**src/rtl/vram_arbiter.sv**
```systemverilog
// -----------------------------------------------------------------------------
// vram_arbiter
//
// Purpose:
//   Shares the single external VRAM port between the renderer (real-time,
//   priority requester) and the MPU (background requester). At most one
//   command is accepted per clock. The VRAM command outputs are registered.
//   Read results are steered back to their owner through a fixed-latency tag
//   pipeline. A starvation guard forces an MPU win after MPU_MAX_WAIT
//   consecutive denied MPU request cycles.
//
// Handshake (both requesters):
//   A requester raises req with its command (wr/be/addr/data) and holds them
//   stable until grant is high. The command is accepted on the rising clock
//   edge where grant = 1. A new command may be presented in the very next
//   cycle, so back-to-back grants to one requester are allowed. Grants are
//   combinational and at most one is high in any cycle.
//
// Ports:
//   clk, reset                  clock, asynchronous active-high reset
//   ren_req/wr/be/addr/data_in  renderer command in
//   ren_grant, ren_valid        renderer accept strobe, read result valid
//   mpu_req/wr/be/addr/data_in  MPU command in
//   mpu_grant, mpu_valid        MPU accept strobe, read result valid
//   rd_data                     registered read data, shared by both owners
//   vram_en/rd/wr/be/addr/data_out  registered VRAM command
//   vram_data_in                VRAM read data
// -----------------------------------------------------------------------------
module vram_arbiter #(
   parameter int ADDR_WIDTH   = 16,
   parameter int DATA_WIDTH   = 16,
   parameter int READ_LATENCY = 2,
   parameter int MPU_MAX_WAIT = 8
) (
   input  logic                  clk,
   input  logic                  reset,
   // renderer
   input  logic                  ren_req,
   input  logic                  ren_wr,
   input  logic [1:0]            ren_be,
   input  logic [ADDR_WIDTH-1:0] ren_addr,
   input  logic [DATA_WIDTH-1:0] ren_data_in,
   output logic                  ren_grant,
   output logic                  ren_valid,
   // MPU
   input  logic                  mpu_req,
   input  logic                  mpu_wr,
   input  logic [1:0]            mpu_be,
   input  logic [ADDR_WIDTH-1:0] mpu_addr,
   input  logic [DATA_WIDTH-1:0] mpu_data_in,
   output logic                  mpu_grant,
   output logic                  mpu_valid,
   // shared read return
   output logic [DATA_WIDTH-1:0] rd_data,
   // VRAM port
   output logic                  vram_en,
   output logic                  vram_rd,
   output logic                  vram_wr,
   output logic [1:0]            vram_be,
   output logic [ADDR_WIDTH-1:0] vram_addr,
   output logic [DATA_WIDTH-1:0] vram_data_out,
   input  logic [DATA_WIDTH-1:0] vram_data_in
);

   localparam logic [7:0] WAIT_LIMIT = 8'(MPU_MAX_WAIT);

   // starvation guard
   logic [7:0]            r_wait_cnt;
   logic                  w_force_mpu;

   // arbitration and winner mux
   logic                  w_ren_grant;
   logic                  w_mpu_grant;
   logic                  w_any_grant;
   logic                  w_sel_wr;
   logic [1:0]            w_sel_be;
   logic [ADDR_WIDTH-1:0] w_sel_addr;
   logic [DATA_WIDTH-1:0] w_sel_data;

   // registered VRAM command
   logic                  r_vram_en;
   logic                  r_vram_rd;
   logic                  r_vram_wr;
   logic [1:0]            r_vram_be;
   logic [ADDR_WIDTH-1:0] r_vram_addr;
   logic [DATA_WIDTH-1:0] r_vram_data_out;

   // read tag pipeline: bit 0 is the newest stage, bit READ_LATENCY-1 is the
   // stage whose data is on vram_data_in during the current cycle
   logic [READ_LATENCY-1:0] r_tag_rd;
   logic [READ_LATENCY-1:0] r_tag_mpu;

   // read return
   logic                  r_ren_valid;
   logic                  r_mpu_valid;
   logic [DATA_WIDTH-1:0] r_rd_data;

   // ---------------------------------------------------------------------------
   // Arbitration. The renderer wins ties unless the MPU has waited its limit.
   // Grants are held low in reset so every output reads 0 while reset is high.
   // ---------------------------------------------------------------------------
   assign w_force_mpu = (r_wait_cnt == WAIT_LIMIT);
   assign w_ren_grant = ~reset & ren_req & ~(w_force_mpu & mpu_req);
   assign w_mpu_grant = ~reset & mpu_req & (~ren_req | w_force_mpu);
   assign w_any_grant = w_ren_grant | w_mpu_grant;

   assign w_sel_wr    = w_mpu_grant ? mpu_wr      : ren_wr;
   assign w_sel_be    = w_mpu_grant ? mpu_be      : ren_be;
   assign w_sel_addr  = w_mpu_grant ? mpu_addr    : ren_addr;
   assign w_sel_data  = w_mpu_grant ? mpu_data_in : ren_data_in;

   // ---------------------------------------------------------------------------
   // Starvation counter: counts consecutive denied MPU request cycles and
   // saturates at the limit; any MPU win or an idle MPU clears it.
   // ---------------------------------------------------------------------------
   always_ff @(posedge clk or posedge reset) begin
      if (reset) begin
         r_wait_cnt <= 8'd0;
      end else if (!mpu_req || w_mpu_grant) begin
         r_wait_cnt <= 8'd0;
      end else if (r_wait_cnt != WAIT_LIMIT) begin
         r_wait_cnt <= r_wait_cnt + 8'd1;
      end
   end

   // ---------------------------------------------------------------------------
   // Command issue. Address and write data hold when idle so the VRAM bus does
   // not toggle needlessly; write data also holds across reads.
   // ---------------------------------------------------------------------------
   always_ff @(posedge clk or posedge reset) begin
      if (reset) begin
         r_vram_en       <= 1'b0;
         r_vram_rd       <= 1'b0;
         r_vram_wr       <= 1'b0;
         r_vram_be       <= 2'b00;
         r_vram_addr     <= '0;
         r_vram_data_out <= '0;
      end else begin
         r_vram_en <= w_any_grant;
         r_vram_rd <= w_any_grant & ~w_sel_wr;
         r_vram_wr <= w_any_grant & w_sel_wr;
         r_vram_be <= w_any_grant ? w_sel_be : 2'b00;
         if (w_any_grant) begin
            r_vram_addr <= w_sel_addr;
         end
         if (w_any_grant && w_sel_wr) begin
            r_vram_data_out <= w_sel_data;
         end
      end
   end

   // ---------------------------------------------------------------------------
   // Read tag pipeline. A tag enters stage 0 on the grant edge, i.e. it sits in
   // stage 0 during the vram_en cycle T and in stage READ_LATENCY-1 during
   // cycle T+READ_LATENCY-1, when the VRAM data is valid. Clearing on reset
   // drops every in-flight read.
   // ---------------------------------------------------------------------------
   always_ff @(posedge clk or posedge reset) begin
      if (reset) begin
         r_tag_rd  <= '0;
         r_tag_mpu <= '0;
      end else begin
         r_tag_rd  <= (r_tag_rd << 1)  | READ_LATENCY'(w_any_grant & ~w_sel_wr);
         r_tag_mpu <= (r_tag_mpu << 1) | READ_LATENCY'(w_mpu_grant);
      end
   end

   // ---------------------------------------------------------------------------
   // Read return: capture VRAM data for the oldest tag and raise only the
   // owner's valid for one cycle. rd_data holds between reads.
   // ---------------------------------------------------------------------------
   always_ff @(posedge clk or posedge reset) begin
      if (reset) begin
         r_ren_valid <= 1'b0;
         r_mpu_valid <= 1'b0;
         r_rd_data   <= '0;
      end else begin
         r_ren_valid <= r_tag_rd[READ_LATENCY-1] & ~r_tag_mpu[READ_LATENCY-1];
         r_mpu_valid <= r_tag_rd[READ_LATENCY-1] &  r_tag_mpu[READ_LATENCY-1];
         if (r_tag_rd[READ_LATENCY-1]) begin
            r_rd_data <= vram_data_in;
         end
      end
   end

   assign ren_grant     = w_ren_grant;
   assign mpu_grant     = w_mpu_grant;
   assign ren_valid     = r_ren_valid;
   assign mpu_valid     = r_mpu_valid;
   assign rd_data       = r_rd_data;
   assign vram_en       = r_vram_en;
   assign vram_rd       = r_vram_rd;
   assign vram_wr       = r_vram_wr;
   assign vram_be       = r_vram_be;
   assign vram_addr     = r_vram_addr;
   assign vram_data_out = r_vram_data_out;

endmodule

```
**config.mk**
```make
export PLATFORM = ihp-sg13g2
export DESIGN_NAME = vram_arbiter
export DESIGN_NICKNAME = d
export VERILOG_FILES = /design/src/rtl/vram_arbiter.sv
export SDC_FILE = /design/constraint.sdc
export NUM_CORES = 1
export LEC_CHECK = 0
export ABC_AREA = 1
export BUFFER_PORTS_ARGS = -buffer_cell sg13g2_buf_2
export CORE_UTILIZATION = 45
export DETAILED_ROUTE_END_ITERATION = 7
export PLACE_DENSITY = 0.76
export SYNTH_ARGS = -nofsm -noshare
export SYNTH_HDL_FRONTEND = slang
export SYNTH_SLANG_ARGS = --single-unit
```
**constraint.sdc**
```tcl
create_clock -name clk -period 4.66 [get_ports clk]
set_input_delay 1.398 -clock clk [delete_from_list [all_inputs] [get_ports clk]]
set_output_delay 1.398 -clock clk [all_outputs]
set_load 0.02 [all_outputs]
```
==> flow_metrics.tcl <==
set metrics [dict create \
    status "complete, but fails checks" \
    violations "fanout limit" \
    synth_area_um2 5610 \
    clock-sinks 66 \
    path_delay_family "buffers and inverters" \
    core-area_um2 12200 \
    p_leak_nw 341 \
    root_buffer "buf_4" \
    finalSetupTns_ps 0 \
    hold_buffers 0 \
    overflow 0 \
    postCtsResizedCells 0 \
    gp_congestion 0.540 \
    drc 0 \
    yosysSeqAreaShare 0.577 \
    num-nets-final 599 \
    critical_path_required_ps 3260 \
    critical_path_buf_inv_count 4 \
    syn_inst 329 \
    arrival_ps 2130 \
    layout_min_cycle_time_ps 3530 \
    r2r_end "vram_data_out[2]" \
    holdCritPathClass "flip-flop to flip-flop" \
    crit_path_max_fanout 8 \
    drt-total-wl_um 12400 \
    final_util 0.611 \
    syn-num-nets 419 \
    clock_latency_ps 330 \
    synthToLayoutAreaGrowth_pct 32.9 \
    drt_iter0_drc 124 \
    cts_tree "built" \
    fin_crit_sh 0.756 \
    r2r_cells 12 \
    critical_path_class "primary input to output port" \
    crit_path_start "mpu_req" \
    diodes 0 \
    critPathLaunchType "primary input" \
    cts.path.max_buffers 2 \
    ios 147 \
    clkTransAtPathRegs_ps 30 \
    synth.top_cell.area_share 0.577 \
    hold_depth 0 \
    fin_area_um2 7450 \
    dpl_cell_area_um2 6990 \
    holdPathEnd "r_tag_mpu[1]" \
    synth_cell_type_count 19 \
    worst_path_largest_cell_delay_ps 160 \
    holdWs_ps 193 \
    synth.ff_latch_count 66 \
    synth_top_area_cell "dfrbpq_1" \
    fill_cells 663 \
    synth.area.top_cells "dfrbpq_1, nand2_1, a21oi_1, nand3_1, mux2_1" \
    grt_first_pass_wirelength_um 19100 \
    start_util 0.459 \
    die_y_um 147 \
    p_per_area_nw_per_um2 206 \
    finalMaxSlewViolations 0 \
    hold_start "r_tag_mpu[0]" \
    cp_cell_sequence "buf_2, inv_1, nor2_2, nand2_2, inv_1, buf_2" \
    port_buffers 146 \
    yosys_warnings 1 \
    drive_gt1_frac 0.359 \
    reg2reg_slack_ps 3130 \
    grt_pass1_vias 2854 \
    dr_total_vias 2722 \
    cts-htree-levels 4 \
    relSlewSlack 0.882 \
    maxCapViolations 0 \
    skew_ps 4.65 \
    ir_drop_uv 3230 \
    die_w_um 147 \
    place_hpwl_um 10400 \
    worst_slack_ps 1130 \
    dp_slack_ps 1120 \
    numCtsBuffers 17 \
    syn_area_per_cell_um2 17.0 \
    tightest_slew_ps 297 \
    cts_setup_buffers 0 \
    setup_viol 0 \
    wl_per_cell_um 23.9 \
    endpoint_kind "output port" \
    hold_viol_final 0 \
    rsz0062_at_grt "no" \
    slowest_stage "nor2_2" \
    tap_cells 0 \
    first_pass_iters 5 \
    grt_use_total 0.0797 \
    antenna_found_initial 0 \
    grt_max_degree 17 \
    fmax_mhz 284 \
    vias_per_cell 5.22 \
    rr_startpoint "r_wait_cnt[0]" \
    rows 29 \
    drt.antenna.violating_nets 0 \
    drv_fanout 1 \
    dieArea_um2 21500 \
]
==> worst max-delay path by stage <==
stage | cells past startpoint | end
finish | 6 | mpu_grant
detailed placement | 6 | mpu_grant
floorplan | 3 | ren_grant
CTS | 6 | mpu_grant
global placement | 6 | mpu_grant
global route | 6 | mpu_grant
==> cells in the mapped netlist, drive strengths merged <==
| cell type | n |
|---|---|
| a21oi | 36 |
| nand2b | 1 |
| o21ai | 1 |
| inv | 18 |
| mux2 | 16 |
| dfrbpq | 66 |
| buf | 19 |
| and2 | 2 |
| nand2 | 78 |
| nor2 | 29 |
| nor2b | 18 |
| nand3 | 35 |
| nor3 | 10 |
==> cell families (layout without fill, tap and decap cells) <==
family                 count (synthesis)  after routing  synth area share
AND/OR/NAND/NOR                      173            173             0.258
flip-flops                            66             66             0.577
AO/OA/AOI/OAI                         37             37            0.0599
buffers and inverters                 37            229            0.0534
multiplexers                          16             16            0.0518
==> cell usage in the layout, fill, tap and decap left out <==
cell | netlist | routed
buf_2 | 2 | 146
dfrbpq_1 | 66 | 66
nand2_1 | 62 | 62
a21oi_1 | 36 | 36
nand3_1 | 35 | 35
buf_1 | 11 | 34
inv_1 | 14 | 28
nor2_1 | 26 | 26
nor2b_1 | 18 | 18
mux2_1 | 16 | 16
nand2_2 | 16 | 16
buf_8 | 1 | 16
nor3_1 | 10 | 10
inv_2 | 4 | 4
nor2_2 | 3 | 3
and2_1 | 2 | 2
nand2b_2 | 1 | 1
o21ai_1 | 1 | 1
buf_4 | 5 | 1
==> per-layer routing <==
layer	global-route usage	part of all wire	wire [um]
Metal4	0	0.033	415
Metal3	0.125	0.45	5540
Metal2	0.203	0.52	6470
Metal5	0	0	0
==> power by group <==
part / switching [W] / internal, W
Clock: 0.000161 / 0.000267
Sequential: 0.0000256 / 0.000856
Combinational: 0.000125 / 0.000101
==> registers in the layout, summed over array words and instances (netlist names), 2 cells and up <==
signal,count
rd_data,16
vram_addr,16
vram_data_out,16
r_wait_cnt,8
vram_be,2
r_tag_mpu,2
r_tag_rd,2
==> cell type report <==
type / instances / area [um^2] / area share
Multi-Input combinational cell: 226 / 2080 / 0.278
Clock buffer: 17 / 392 / 0.0526
Clock inverter: 14 / 76.2 / 0.0102
Sequential cell: 66 / 3230 / 0.434
Inverter: 18 / 105 / 0.0141
Timing Repair Buffer: 180 / 1570 / 0.211
==> metrics by stage <==
step                cells  total power [W]
floorplan             329          0.00101
global placement      490          0.00111
detailed placement    490          0.00112
CTS                   521          0.00155
global route          521          0.00160
finish                521          0.00154
(Power assumes the default switching activity.)
